### src/rtl/sdram_req_scheduler.sv
// Front-end command scheduler for the SDRAM controller.
// Arbitrates write, read and periodic refresh into one registered command stream.
module sdram_req_scheduler #(
  parameter int ADDR_WIDTH       = 23,
  parameter int DATA_WIDTH       = 32,
  parameter int REFRESH_INTERVAL = 1296,
  parameter int MAX_PENDING      = 8,
  localparam int PW = $clog2(MAX_PENDING + 1)
) (
  input  logic                  clk,
  input  logic                  reset_n,
  input  logic                  wr_req,
  input  logic [ADDR_WIDTH-1:0] wr_addr,
  input  logic [DATA_WIDTH-1:0] wr_data,
  output logic                  wr_ack,
  input  logic                  rd_req,
  input  logic [ADDR_WIDTH-1:0] rd_addr,
  output logic                  rd_ack,
  output logic                  cmd_valid,
  input  logic                  cmd_ready,
  output logic [1:0]            cmd_op,
  output logic [ADDR_WIDTH-1:0] cmd_addr,
  output logic [DATA_WIDTH-1:0] cmd_data,
  output logic [PW-1:0]         ref_pending,
  output logic                  ref_overflow
);

  localparam int CW = (REFRESH_INTERVAL > 1) ? $clog2(REFRESH_INTERVAL) : 1;
  localparam logic [CW-1:0] CNT_LAST = CW'(REFRESH_INTERVAL - 1);
  localparam logic [PW-1:0] PEND_MAX = PW'(MAX_PENDING);
  localparam logic [1:0] OP_WR  = 2'b00;
  localparam logic [1:0] OP_RD  = 2'b01;
  localparam logic [1:0] OP_REF = 2'b10;

  typedef enum logic {S_IDLE, S_ISSUE} state_t;

  state_t                r_state, w_state_nxt;
  logic [CW-1:0]         r_cnt;
  logic                  w_tick;
  logic [PW-1:0]         r_pend;
  logic                  r_ovf;
  logic                  r_valid, w_valid_nxt;
  logic [1:0]            r_op, w_op_nxt;
  logic [ADDR_WIDTH-1:0] r_addr, w_addr_nxt;
  logic [DATA_WIDTH-1:0] r_data, w_data_nxt;
  logic                  r_wr_ack, w_wr_ack_nxt;
  logic                  r_rd_ack, w_rd_ack_nxt;
  logic                  r_last_wr, w_last_wr_nxt;
  logic                  w_ref_done;

  assign w_tick     = (r_cnt == CNT_LAST);
  assign w_ref_done = (r_state == S_ISSUE) && r_valid
                   && cmd_ready && (r_op == OP_REF);

  always_comb begin
    w_state_nxt   = r_state;
    w_valid_nxt   = r_valid;
    w_op_nxt      = r_op;
    w_addr_nxt    = r_addr;
    w_data_nxt    = r_data;
    w_wr_ack_nxt  = 1'b0;
    w_rd_ack_nxt  = 1'b0;
    w_last_wr_nxt = r_last_wr;
    unique case (r_state)
      S_IDLE: begin
        // a full backlog beats traffic; otherwise traffic beats refresh
        if (r_pend == PEND_MAX) begin
          w_state_nxt = S_ISSUE;
          w_valid_nxt = 1'b1;
          w_op_nxt    = OP_REF;
          w_addr_nxt  = '0;
          w_data_nxt  = '0;
        end else if (wr_req && (!rd_req || !r_last_wr)) begin
          w_state_nxt   = S_ISSUE;
          w_valid_nxt   = 1'b1;
          w_op_nxt      = OP_WR;
          w_addr_nxt    = wr_addr;
          w_data_nxt    = wr_data;
          w_wr_ack_nxt  = 1'b1;
          w_last_wr_nxt = 1'b1;
        end else if (rd_req) begin
          w_state_nxt   = S_ISSUE;
          w_valid_nxt   = 1'b1;
          w_op_nxt      = OP_RD;
          w_addr_nxt    = rd_addr;
          w_data_nxt    = '0;
          w_rd_ack_nxt  = 1'b1;
          w_last_wr_nxt = 1'b0;
        end else if (r_pend != '0) begin
          w_state_nxt = S_ISSUE;
          w_valid_nxt = 1'b1;
          w_op_nxt    = OP_REF;
          w_addr_nxt  = '0;
          w_data_nxt  = '0;
        end
      end
      S_ISSUE: begin
        if (r_valid && cmd_ready) begin
          w_state_nxt = S_IDLE;
          w_valid_nxt = 1'b0;
        end
      end
      default: w_state_nxt = S_IDLE;
    endcase
  end

  always_ff @(posedge clk) begin
    if (!reset_n) begin
      r_state   <= S_IDLE;
      r_cnt     <= '0;
      r_pend    <= '0;
      r_ovf     <= 1'b0;
      r_valid   <= 1'b0;
      r_op      <= 2'b00;
      r_addr    <= '0;
      r_data    <= '0;
      r_wr_ack  <= 1'b0;
      r_rd_ack  <= 1'b0;
      r_last_wr <= 1'b0;
    end else begin
      r_state   <= w_state_nxt;
      r_valid   <= w_valid_nxt;
      r_op      <= w_op_nxt;
      r_addr    <= w_addr_nxt;
      r_data    <= w_data_nxt;
      r_wr_ack  <= w_wr_ack_nxt;
      r_rd_ack  <= w_rd_ack_nxt;
      r_last_wr <= w_last_wr_nxt;
      r_cnt     <= w_tick ? '0 : r_cnt + CW'(1);
      // tick and refresh completion on one edge cancel out
      if (w_tick && !w_ref_done) begin
        if (r_pend != PEND_MAX) r_pend <= r_pend + PW'(1);
        else                    r_ovf  <= 1'b1;
      end else if (!w_tick && w_ref_done) begin
        r_pend <= r_pend - PW'(1);
      end
    end
  end

  assign wr_ack       = r_wr_ack;
  assign rd_ack       = r_rd_ack;
  assign cmd_valid    = r_valid;
  assign cmd_op       = r_op;
  assign cmd_addr     = r_addr;
  assign cmd_data     = r_data;
  assign ref_pending  = r_pend;
  assign ref_overflow = r_ovf;

endmodule
### config.mk
export PLATFORM = ihp-sg13g2
export DESIGN_NAME = sdram_req_scheduler
export DESIGN_NICKNAME = d
export VERILOG_FILES = /design/src/rtl/sdram_req_scheduler.sv
export SDC_FILE = /design/constraint.sdc
export NUM_CORES = 1
export LEC_CHECK = 0
export BUFFER_PORTS_ARGS = -buffer_cell sg13g2_buf_2
export CORE_MARGIN = 25
export CORE_UTILIZATION = 41
export CTS_CLUSTER_DIAMETER = 30
export DETAILED_ROUTE_END_ITERATION = 10
export PLACE_DENSITY = 0.82
export SLEW_MARGIN = 15
export SYNTH_ARGS = -nofsm -noshare
export SYNTH_HDL_FRONTEND = slang
export SYNTH_SLANG_ARGS = --single-unit
### constraint.sdc
create_clock -name clk -period 1.22 [get_ports clk]
set_input_delay 0.061 -clock clk [delete_from_list [all_inputs] [get_ports clk]]
set_output_delay 0.061 -clock clk [all_outputs]
set_load 0.05 [all_outputs]
* Yosys cells after proc, flatten, opt, wreduce, memory -nomap -nowiden
Cells that the tools add are included.
Widths: inputs -> output; s select.
** Cells by class
- $add $sub $neg :: 3
- Equality and inequality tests :: 7
- Muxes and demuxes :: 31
- Bitwise operators :: 4
- Reductions and logical operators :: 24
** Operators by type and width (count)
- $mux 32 :: 4
- $mux 23 :: 4
- $mux 1 :: 14
- $mux 4 :: 3
- $add 11x1->11 const B :: 1
- $eq 11x11->1 const B :: 1
- $mux 2 :: 4
- $reduce_and 2->1 :: 4
- $reduce_bool 4->1 :: 2
- $logic_and 1x1->1 :: 7
- $ne 5x5->1 const B :: 1
- $add 4x1->4 const B :: 1
- $eq 4x4->1 const B :: 1
- $logic_not 1->1 :: 4
- $ne 2x1->1 const B :: 2
- $ne 4x4->1 const B :: 1
- $not 1->1 :: 4
- $pmux 1 s2 :: 2
- $reduce_bool 2->1 :: 2
- $reduce_or 4->1 :: 1
- $sub 4x1->4 const B :: 1
- $reduce_and 3->1 :: 1
- $reduce_or 3->1 :: 1
- $eq 2x2->1 const B :: 1
- 2 further kinds :: 2
** Storage, ports and cells
- Register bits after elaboration :: 78
- Bits of input ports :: 83
- Output and inout port bits :: 65
- Word-level logic and storage cells :: 80

* Longest topological paths before layout
Gate-level depths: netlist of run 1.
- Depth after elaboration :: 7
- Gate-level depth with buffers :: 8
- Gate-level depth less buffers :: 5

* Worst setup path after synthesis of run 1
No wires, ideal clock.
- Path kind :: flip-flop to flip-flop
- Start point :: register r_pend[0] (netlist: ref_pending[0])
- End point :: register r_data[16] (netlist: cmd_data[16])
- Data arrival time :: 1.170 ns
- Slack :: -0.073 ns
- Cell stages (with the launch flop) :: 8
- Path buffers :: 2
- Path through :: dfrbpq_1 -> nor3_2 -> a21oi_1 -> and3_2 -> buf_2 -> buf_2 -> a22oi_1 -> nor2_1
** Between the ends
- Word-level cells in the longest chain between the ends :: 3
- Elaborated cells on any way between the ends :: 5
- Classes of those cells :: eq/ne (1); mux (1); reduce/logical (3)
** RTL lines
- from (decl) :: line 40 : logic [PW-1:0] r_pend;
- from (signal assigned) :: line 132 : if (r_pend != PEND_MAX) r_pend <= r_pend + PW'(1);
- from (signal assigned) :: line 135 : r_pend <= r_pend - PW'(1);
- $eq 4x4->1 or $reduce_bool 4->1 (tied branches) :: line 67, 89
- $reduce_bool 4->1 (no line)
- $reduce_and 2->1 (no line)
- to (signal assigned) :: line 125 : r_data <= w_data_nxt;
- to (decl) :: line 45 : logic [DATA_WIDTH-1:0] r_data, w_data_nxt;
Parallel ways exist; a longest one is shown, timed or not.
A chain may end at the register's enable or synchronous reset.

* Worst setup path in the final report of run 1
- Start point :: input port rd_req
- End point :: register r_addr[14] (netlist: cmd_addr[14])
** Between the ends
- Word-level cells in the longest chain between the ends :: 5
- Elaborated cells on any way between the ends :: 8
- Classes of those cells :: mux (3); reduce/logical (5)
** RTL lines
- from (decl) :: line 16 : input logic rd_req,
- $logic_not 1->1 :: line 73 : end else if (wr_req && (!rd_req || !r_last_wr)) begin
- $logic_or 1x1->1 :: line 73
- $logic_and 1x1->1 :: line 73
- $reduce_bool 4->1 (no line) or $mux 23 (tied branches)
- $reduce_and 2->1 (no line) or $mux 23 (tied branches)
- to (signal assigned) :: line 124 : r_addr <= w_addr_nxt;
- to (decl) :: line 44 : logic [ADDR_WIDTH-1:0] r_addr, w_addr_nxt;
Parallel ways exist; a longest one is shown, timed or not.

==> metrics.md, run 1 <==
| Metric | Value |
|---|---|
| Post-synth top area cell | dfrbpq_1 |
| Worst hold path type | in -> reg |
| Final Cycle Share | 0.932 |
| Worst hold path depth | 4 |
| Starting density of the core | 0.417 |
| Core area | 14700 µm² |
| Max-fanout violation count | 1 |
| Critical path's slowest cell | dlygate4sd3_1 |
| Max incr delay on CP | between 300 and 400 ps |
| Worst Path Required | 1420 ps |
| Routed via count | 3788 |
| Critical Path Source Type | input pin |
| Clock share of power | 0.278 |
| Power Dens Cells | 639 nW/µm² |
| Failing checks | max-fanout violations |
| Final Max Tran Viols | 0 |
| Crit path cell chain | dlygate4sd3_1 > buf_2 > or2_1 > nor2_1 > a21o_2 > buf_8 > buf_8 > buf_2 > a22oi_1 > a21oi_1 |
| Max Fclk | 0.880 GHz |
| R2R setup slack | 80 ps |
| IO Count | 148 |
| RR Endpoint | ref_pending[3] |
| Vias in the first global route | 3687 |
| Max-cap violations | 0 |
| PnR Total Power | 6.50 mW |
| Pre-CTS setup slack | -41.0 ps |
| Count of different cell masters after synthesis | 29 |
| Area delta synth->final | 65.5% |
| R2R depth | 7 |
| TritonRoute pass-1 iters | 4 |
| Fillcell total | 650 |
| Outcome | finished, violations left |
| Detail Route Antenna Nets | 0 |
| Switching Share | 0.203 |
| Max_slew headroom | 0.916 |
| Num CTS Buffers | 17 |
| Worst hold start | wr_addr[9] |
| Comb pwr share | 0.152 |
| Seq pwr share | 0.570 |
| Tapcells | 0 |
| Via-per-instance ratio | about 5.5 |
| Worst skew pair latency | 330 ps |
| Prevailing post-synth register cell | dfrbpq_1 |
| Detailed placement HPWL | 12900 µm |
| Die Area | 29700 µm² |
| Layout cell share with drive strength beyond 1 | 0.275 |
| Critical path data arrival time | 1330 ps |
| Maximum root-to-sink buffer count | 2 |
| Chip height | 172 µm |
| Total grt overflow | 0 |
| Commonest non-fill, non-tap cell in the layout | buf_2 |
| Internal Power | 5.18 mW |
| Setup Crit Path Kind | in -> reg |
| Drt drc | 0 |
| P_sw | 1.32 mW |
| GPL Wtd Cong | 0.568 |
| Buf/Inv on CP | 5 |
| Synth Cell Area | 6150 µm² |
| Chip width | about 170 µm |
| DRT Wirelength | 19200 µm |
| Maximum level of the CTS H-tree | 4 |
| Iteration-0 DRC Markers | 226 |
| Most frequent cells in the layout | buf_2 (158), dlygate4sd3_1 (82), tiehi (78), dfrbpq_1 (74), a22oi_1 (55) |
| Worst-path maximum fanout | 8 |
| Setup Viol. Count Final | 0 |
| Skew final | 4.53 ps |
| DR WL/cell | 27.7 µm |
| Unrepaired setup endpoints after global routing | true |
| Avg Synthesized Cell Area | approximately 19 µm² |
| Largest net degree at the start of global routing | 17 |
| Top cells by area, synth | dfrbpq_1 (62%), a22oi_1 (9.7%), nor2_1 (6.1%) |
| Initial antenna violation count | 0 |
| Tightest Pin Transition | 211 ps |
| First-pass GRT wire length | 27700 µm |
| Seq/Total Area, Yosys | 0.622 |
| # port buffers | 147 |
| N_diodes | 0 |
| Final worst slack | 83.5 ps |
| Synth warnings | 1 |
| Number of cell rows | 32 |
| FF+latch count, synth | 78 |
| CTS Sinks | 78 |
| Minimum clock period | about 1100 ps |
| Worst r2r src | r_cnt[7] |
| Worst Hold End | cmd_addr[9] |
| Clk pin slew, worst setup/hold paths | 40 ps |
| Gate Count Post-Synth | 327 |
| CTS tree | done |
| All-Layer GR Usage | 0.0860 |
| Worst setup EP type | flop |
| Family with the most delay on the worst path | buffers and inverters |
| Root Driver | buf_4 |
| Final hold viol count | 0 |
| Peak supply drop | approximately 0.011 V |
| P_leak | 377 nW |
| Total Nets Final | 764 |
| Synth top area share | 0.622 |
[stage by stage]
stage	util	hold slack [ps]	instance area (µm²)	std cells	TNS (ps)
floorplan	-	148	6710	404	0
global placement	0.561	230	8280	575	0
detailed placement	0.562	233	8280	576	-267
CTS	0.687	260	10100	690	0
global route	0.690	263	10200	694	-65.4
finish	0.690	287	10200	694	0
[synth_stat cells, drive strengths merged (2+ instances only)]
cell     n
and3     3
nand3    5
dfrbpq  78
nor3     3
nand3b   2
nand4    2
or2      3
and2     6
nand2   34
nand2b   2
a21o     2
a21oi   31
buf     24
mux2     4
nor2    52
inv      4
xnor2    5
xor2     6
a22oi   55
[worst min-delay path, cell delays in order]
cell           delay, ps
dlygate4sd3_1        360
buf_2                 70
nand2_1               30
a21oi_1               60
[flip-flops by register name (all words and copies together), names as in the netlist]
register / cells
cmd_addr: 23
cmd_data: 32
cmd_op: 2
cmd_valid: 1
r_cnt: 11
r_last_wr: 1
r_state: 1
rd_ack: 1
ref_overflow: 1
ref_pending: 4
wr_ack: 1
[timing repair]
| action | in CTS | in global routing |
|---|---|---|
| setup endpoints to repair | 10 | 49 |
| hold endpoints to repair | 61 | 0 |
| gates resized for setup | 3 | 7 |
| setup buffers | 0 | 4 |
| pin swaps | 0 | 4 |
| hold buffers | 82 | 0 |
[logic make-up after synthesis]
group,Yosys count,share of synthesized area
compound gates,90,0.152
xor+xnor,11,0.0260
buf+inv,28,0.0348
flops,78,0.622
mux,4,0.0118
other cells,1,0.00118
simple gates,115,0.153
[power by group through the flow]
stage	combinational, mW	clock, mW	sequential, mW
2_1_floorplan	0.241	0	3.95
3_3_place_gp	0.769	0	3.73
4_1_cts	0.953	1.85	3.70
6_report	0.988	1.81	3.70
3_5_place_dp	0.787	0	3.73
5_1_grt	1.05	1.96	3.71
[worst max path at each step]
stage / from / end / slack [ps] / cells past startpoint
after floorplan: ref_pending[0] / cmd_addr[13] / 50 / 7
after global placement: ref_pending[1] / cmd_data[13] / 60 / 7
after detailed placement: ref_pending[1] / cmd_addr[10] / -40 / 7
after CTS: ref_pending[1] / cmd_addr[9] / 10 / 7
after global routing: ref_pending[1] / cmd_addr[14] / -30 / 7
final: rd_req / cmd_addr[14] / 80 / 10
[layout make-up]
class / count / area (µm²) / share of cell area
clock buffers: 30 / 486 / 0.0478
repair buffers: 282 / 3150 / 0.310
clock inverters: 2 / 10.9 / 0.00107
flip-flops and latches: 78 / 3830 / 0.376
tie cells: 78 / 566 / 0.0556
multi-input cells: 220 / 2110 / 0.208
inverters: 4 / 21.8 / 0.00214
[per-layer routing]
layer / wire length, µm / GRT usage / vias to the layer above / part of all wire
Metal5: 0 / 0 / - / 0
Metal4: 1390 / 0.0112 / 0 / 0.072
Metal3: 7600 / 0.121 / 182 / 0.40
Metal2: 10200 / 0.225 / 1740 / 0.53
Metal1: - / - / 1866 / -
Note: power is estimated with default switching activity, not from simulation.
==> run 2, diff against run 1 <==
--- a/config.mk
+++ b/config.mk
@@ -6,11 +6,14 @@
 export NUM_CORES = 1
 export LEC_CHECK = 0
 export BUFFER_PORTS_ARGS = -buffer_cell sg13g2_buf_2
+export CELL_PAD_IN_SITES_DETAIL_PLACEMENT = 1
+export CELL_PAD_IN_SITES_GLOBAL_PLACEMENT = 2
 export CORE_MARGIN = 25
-export CORE_UTILIZATION = 41
+export CORE_UTILIZATION = 32
 export CTS_CLUSTER_DIAMETER = 30
+export CTS_CLUSTER_SIZE = 8
 export DETAILED_ROUTE_END_ITERATION = 10
-export PLACE_DENSITY = 0.82
+export PLACE_DENSITY = 0.92
 export SLEW_MARGIN = 15
 export SYNTH_ARGS = -nofsm -noshare
 export SYNTH_HDL_FRONTEND = slang
==> constraint.sdc (replaced) <==
create_clock -name clk -period 1.15 [get_ports clk]
set_input_delay 0.0575 -clock clk [delete_from_list [all_inputs] [get_ports clk]]
set_output_delay 0.0575 -clock clk [all_outputs]
set_load 0.05 [all_outputs]
==> metrics.md, run 2 (synthesis gave the netlist of run 1 again) <==
| Metric | Value |
|---|---|
| Outcome | finished, violations left (unchanged) |
| Failing checks | max-fanout violations, negative setup slack (was max-fanout violations) |
| Maximum root-to-sink buffer count | 2 (unchanged) |
| Num CTS Buffers | 17 (unchanged) |
| Max-cap violations | 0 (unchanged) |
| Chip height | 189 µm (was 172 µm) |
| Max FFs per register | 32 (unchanged) |
| Max_slew headroom | 0.920 (was 0.916) |
| Detailed placement HPWL | 14100 µm (was 12900 µm) |
| Clk pin slew, worst setup/hold paths | 30 ps (was 40 ps) |
| Area delta synth->final | 70.0% (was 65.5%) |
| RR Endpoint | cmd_addr[1] (was ref_pending[3]) |
| N_diodes | 0 (unchanged) |
| Critical Path Source Type | flop (was input pin) |
| Total Nets Final | 780 (was 764) |
| Final hold viol count | 0 (unchanged) |
| Setup Crit Path Kind | reg -> reg (was in -> reg) |
| Design area | 10400 µm² (was 10200 µm²) |
| Skew final | 5.58 ps (was 4.53 ps) |
| Post-place instance area | 8360 µm² (was 8280 µm²) |
| CTS Sinks | 78 (unchanged) |
| Root Driver | buf_4 (unchanged) |
| Setup Viol. Count Final | 1 (was 0) |
| Final Cycle Share | 1.01 |
| # port buffers | 147 (unchanged) |
| Worst-path maximum fanout | 6 (was 8) |
| Fillcell total | 1232 (was 650) |
| Max Fclk | 0.860 GHz |
| Number of cell rows | 36 (was 32) |
| Initial antenna violation count | 0 (unchanged) |
| Critical path data arrival time | 1360 ps (was 1330 ps) |
| Worst setup EP type | flop (unchanged) |
| Total grt overflow | 0 (unchanged) |
| Commonest non-fill, non-tap cell in the layout | buf_2 (unchanged) |
| Core area | 18700 µm² (was 14700 µm²) |
| TritonRoute pass-1 iters | 4 (unchanged) |
| CTS tree | done (unchanged) |
| Iteration-0 DRC Markers | 238 (was 226) |
| Drt drc | 0 (unchanged) |
| Most frequent cells in the layout | buf_2 (165), dlygate4sd3_1 (82), tiehi (78), dfrbpq_1 (72), a22oi_1 (55) (was buf_2 (158), dlygate4sd3_1 (82), tiehi (78), dfrbpq_1 (74), a22oi_1 (55)) |
| Unrepaired setup endpoints after global routing | true (unchanged) |
| Worst Hold End | cmd_addr[9] (unchanged) |
| DR WL/cell | 31.8 µm (was 27.7 µm) |
| Crit path cell chain | nor3_2 > a21oi_2 > and3_2 > buf_8 > buf_1 > nand2_1 > a21oi_1 (was dlygate4sd3_1 > buf_2 > or2_1 > nor2_1 > a21o_2 > buf_8 > buf_8 > buf_2 > a22oi_1 > a21oi_1) |
| Max incr delay on CP | 250 ps (was 370 ps) |
| Final worst slack | -12.2 ps (was 83.5 ps) |
| Max-fanout violation count | 1 (unchanged) |
| Peak supply drop | 0.00953 V (was 0.0115 V) |
| Routed via count | 3829 (was 3788) |
| All-Layer GR Usage | 0.0809 (was 0.0860) |
| Detail Route Antenna Nets | 0 (unchanged) |
| IO Count | 148 (unchanged) |
| Vias in the first global route | 4020 (was 3687) |
| First-pass GRT wire length | 31700 µm (was 27700 µm) |
| Power Dens Cells | 672 nW/µm² (was 639 nW/µm²) |
| Via-per-instance ratio | 5.41 (was 5.46) |
| Final core occ | 0.557 (was 0.690) |
| P_leak | 534 nW (was 377 nW) |
| Critical path's slowest cell | and3_2 (was dlygate4sd3_1) |
| Maximum level of the CTS H-tree | 4 (unchanged) |
| Pre-CTS setup slack | -4.16 ps (was -41.0 ps) |
| PnR Total Power | 7.03 mW (was 6.50 mW) |
| Worst hold start | wr_addr[9] (unchanged) |
| Chip width | 189 µm (was 172 µm) |
| Largest net degree at the start of global routing | 17 (unchanged) |
| R2R setup slack | -10 ps (was 80 ps) |
| Die Area | 35600 µm² (was 29700 µm²) |
| Worst hold path depth | 4 (unchanged) |
| Worst Path Required | 1350 ps (was 1420 ps) |
| Starting density of the core | 0.328 (was 0.417) |
| R2R depth | 7 (unchanged) |
| Final Max Tran Viols | 0 (unchanged) |
| GPL Wtd Cong | 0.580 (was 0.568) |
| Layout cell share with drive strength beyond 1 | 0.302 (was 0.275) |
| Worst r2r src | ref_pending[0] (was r_cnt[7]) |
| Tapcells | 0 (unchanged) |
| Setup TNS | -12.2 ps (was 0 ps) |
| DRT Wirelength | 22500 µm (was 19200 µm) |
| Worst skew pair latency | 340 ps (was 330 ps) |
| Worst hold path type | in -> reg (unchanged) |
| Tightest Pin Transition | 200 ps (was 211 ps) |
| Minimum clock period | roughly 1200 ps |
[run 2: area by class of cell]
cell class / instances / area, µm² / share of cell area
clock inverter: 2 / 10.9 / 0.00104
tie: 78 / 566 / 0.0542
timing repair buffer: 298 / 3390 / 0.324
sequential: 78 / 3830 / 0.367
clock buffer: 28 / 472 / 0.0451
inverter: 4 / 21.8 / 0.00208
multi-input combinational: 220 / 2160 / 0.206
[run 2: repair_timing]
item,in CTS,in global routing
gates cloned,0,0
pin swaps,3,27
setup endpoints to repair,7,58
resized for setup,3,29
hold buffers,82,0
endpoints found under the hold margin,61,0
setup buffers,1,16
[run 2: metrics by stage]
stage	std cells	hold WS (ps)
final	708	270
after global routing	708	250
after CTS	693	246
after detailed placement	580	236
after global placement	580	228
after floorplan	404	144
[run 2: critical path, delay by kind of cell, from the launching register on]
kind / cells / cell delay (ps)
AOI/OAI and AO/OA: 2 / 230
buffers and inverters: 2 / 200
DFF: 1 / 190
and+or+nand+nor: 3 / 390
[run 2: metal layers]
metal   global-route usage  wire length, µm  vias to the layer above
Metal1                   -                -                     1894
Metal2               0.214            12800                     1854
Metal3               0.115             8940                       81
Metal4             0.00729              789                        0
Metal5                   0                0                        -
[run 2: how the worst max path moves through the flow]
stage | startpoint | end | slack (ps) | cells past startpoint
after floorplan | ref_pending[2] | cmd_data[26] | 10 | 7
after global placement | r_cnt[5] | ref_pending[3] | 50 | 6
after detailed placement | r_cnt[3] | ref_pending[3] | -4 | 6
after CTS | r_cnt[5] | ref_pending[3] | 4 | 6
after global routing | ref_pending[0] | cmd_data[21] | -70 | 8
final | ref_pending[0] | cmd_addr[1] | -10 | 7
[run 2: power by group]
part,total [mW],internal [mW],switching [mW]
sequential,3.93,3.87,0.0626
combinational,1.15,0.495,0.652
clock,1.95,1.16,0.786
==> run 3, diff against run 2 <==
--- a/config.mk
+++ b/config.mk
@@ -9,11 +9,11 @@
 export CELL_PAD_IN_SITES_DETAIL_PLACEMENT = 1
 export CELL_PAD_IN_SITES_GLOBAL_PLACEMENT = 2
 export CORE_MARGIN = 25
-export CORE_UTILIZATION = 32
+export CORE_UTILIZATION = 34
 export CTS_CLUSTER_DIAMETER = 30
 export CTS_CLUSTER_SIZE = 8
 export DETAILED_ROUTE_END_ITERATION = 10
-export PLACE_DENSITY = 0.92
+export PLACE_DENSITY = 0.95
 export SLEW_MARGIN = 15
 export SYNTH_ARGS = -nofsm -noshare
 export SYNTH_HDL_FRONTEND = slang
==> constraint.sdc (replaced) <==
create_clock -name clk -period 1.4 [get_ports clk]
set_input_delay 0.07 -clock clk [delete_from_list [all_inputs] [get_ports clk]]
set_output_delay 0.07 -clock clk [all_outputs]
set_load 0.05 [all_outputs]
==> metrics.md, run 3 (synthesis gave the netlist of run 1 again) <==
| Metric | Value |
|---|---|
| Outcome | finished, violations left (unchanged) |
| Failing checks | max-fanout violations (was max-fanout violations, negative setup slack) |
| Skew final | 4.32 ps (was 5.58 ps) |
| Setup Crit Path Kind | reg -> reg (unchanged) |
| PnR Total Power | 5.54 mW (was 7.03 mW) |
| Most frequent cells in the layout | buf_2 (156), dlygate4sd3_1 (82), tiehi (78), dfrbpq_1 (77), a22oi_1 (55) (was buf_2 (165), dlygate4sd3_1 (82), tiehi (78), dfrbpq_1 (72), a22oi_1 (55)) |
| Worst hold start | ref_overflow (was wr_addr[9]) |
| Family with the most delay on the worst path | simple AND/OR/NAND/NOR gates (unchanged) |
| Setup TNS | 0 ps (was -12.2 ps) |
| Chip height | 184 µm (was 189 µm) |
| Iteration-0 DRC Markers | 146 (was 238) |
| Max Fclk | 0.788 GHz (was 0.860 GHz) |
| Via-per-instance ratio | 5.30 (was 5.41) |
| Final hold viol count | 0 (unchanged) |
| Max FFs per register | 32 (unchanged) |
| Unrepaired setup endpoints after global routing | false (was true) |
| N_diodes | 0 (unchanged) |
| Initial antenna violation count | 0 (unchanged) |
| Vias in the first global route | 3843 (was 4020) |
| Area of the multi-input gates | 2110 µm² (was 2160 µm²) |
| Core area | 17700 µm² (was 18700 µm²) |
| Worst-path maximum fanout | 7 (was 6) |
| Max incr delay on CP | 240 ps (was 250 ps) |
| Worst Path Required | 1590 ps (was 1350 ps) |
| Fillcell total | 1162 (was 1232) |
| GPL Wtd Cong | 0.570 (was 0.580) |
| Final Cycle Share | 0.907 (was 1.01) |
| Starting density of the core | 0.347 (was 0.328) |
| Final worst slack | 130 ps (was -12.2 ps) |
| First-pass GRT wire length | 30600 µm (was 31700 µm) |
| IO Count | 148 (unchanged) |
| Power Dens Cells | 555 nW/µm² (was 672 nW/µm²) |
| Buf/Inv on CP | 2 (unchanged) |
| Detail Route Antenna Nets | 0 (unchanged) |
| Crit. Startpoint | ref_pending[1] (was ref_pending[0]) |
| TritonRoute pass-1 iters | 5 (was 4) |
| DR WL/cell | 30.6 µm (was 31.8 µm) |
| Final Max Tran Viols | 0 (unchanged) |
| Maximum root-to-sink buffer count | 2 (unchanged) |
| Worst hold path type | reg -> reg (was in -> reg) |
| Clk pin slew, worst setup/hold paths | 30 ps (about the same) |
| P_leak | 495 nW (was 534 nW) |
| Register area | 3820 µm² (was 3830 µm²) |
| Root Driver | buf_4 (unchanged) |
| Total grt overflow | 0 (unchanged) |
| Crit path cell chain | nor3_2 > a21oi_2 > and3_2 > buf_8 > buf_1 > nand2_1 > a21oi_1 (unchanged) |
| Chip width | 184 µm (was 189 µm) |
| R2R setup slack | 130 ps (was -10 ps) |
| Critical path's slowest cell | dfrbpq_1 (was and3_2) |
| Num CTS Buffers | 17 (unchanged) |
| Tightest Pin Transition | 232 ps (was 200 ps) |
| Worst skew pair latency | 330 ps (was 340 ps) |
| Layout cell share with drive strength beyond 1 | 0.276 (was 0.302) |
| Total Nets Final | 753 (was 780) |
| CTS Sinks | 78 (unchanged) |
| Max-cap violations | 0 (unchanged) |
| Routed via count | 3549 (was 3829) |
| DRT Wirelength | 20500 µm (was 22500 µm) |
| Critical Path Source Type | flop (unchanged) |
| Area delta synth->final | 62.4% (was 70.0%) |
| Critical path data arrival time | 1460 ps (was 1360 ps) |
| Detailed placement HPWL | 13900 µm (was 14100 µm) |
| All-Layer GR Usage | 0.0825 (was 0.0809) |
| Pre-CTS setup slack | 47.6 ps (was -4.16 ps) |
| Worst setup EP type | flop (unchanged) |
| Max-fanout violation count | 1 (unchanged) |
| CTS tree | done (unchanged) |
| Minimum clock period | 1270 ps (was 1160 ps) |
| Worst r2r src | ref_pending[1] (was ref_pending[0]) |
| Drt drc | 0 (unchanged) |
| Largest net degree at the start of global routing | 17 (unchanged) |
| Setup Fix Bufs, Post-CTS | 0 (was 1) |
| Max_slew headroom | 0.907 (was 0.920) |
| Tapcells | 0 (unchanged) |
| Die Area | 34000 µm² (was 35600 µm²) |
| Number of cell rows | 35 (was 36) |
| Maximum level of the CTS H-tree | 4 (unchanged) |
| # port buffers | 147 (unchanged) |
| Commonest non-fill, non-tap cell in the layout | buf_2 (unchanged) |
| Setup Viol. Count Final | 0 (was 1) |
| Peak supply drop | 0.00481 V (was 0.00953 V) |
run 3: final timing paths:
kind	to	depth (start not counted)
hold / removal	ref_overflow	2
setup reg to reg	cmd_addr[14]	7
setup / recovery	cmd_addr[14]	7
hold reg to reg	ref_overflow	2
run 3: cell type report:
cell class | instances | share of cell area
clock buffer | 17 | 0.0393
clock inverter | 2 | 0.00109
inverter | 4 | 0.00218
multi-input combinational | 220 | 0.212
sequential | 78 | 0.383
tie | 78 | 0.0567
timing repair buffer | 271 | 0.306
run 3: timing repair:
item / CTS / global route
endpoints found under the hold margin: 61 / 0
gates resized for setup: 0 / 4
setup endpoints to repair: 0 / 42
hold buffers: 82 / 0
run 3: worst register-to-register path: stages, from the launching register on:
cell and delay, ps:
dfrbpq_1 240, nor3_2 100, a21oi_2 130, and3_2 240, buf_8 110, buf_1 140, nand2_1 80, a21oi_1 100
run 3: through the flow:
step                instances  hold slack, ps   util  cell area, µm²
finish                    670             291  0.563            9980
global route              670             279  0.563            9980
CTS                       670             268  0.563            9970
detailed placement        569             246  0.465            8230
global placement          569             242  0.465            8230
floorplan                 404             157      -            6710
run 3: report_power, final:
group | switching (mW) | internal [mW]
clock network | 0.593 | 0.864
registers | 0.0557 | 3.18
logic | 0.494 | 0.359
run 3: metal layers:
| metal | wire length [µm] | share of wire | up-vias | track usage |
|---|---|---|---|---|
| Metal1 | - | - | 1824 | - |
| Metal2 | 12300 | 0.60 | 1680 | 0.230 |
| Metal3 | 7780 | 0.38 | 45 | 0.110 |
| Metal4 | 435 | 0.021 | 0 | 0.00371 |
| Metal5 | 0 | 0 | - | 0 |
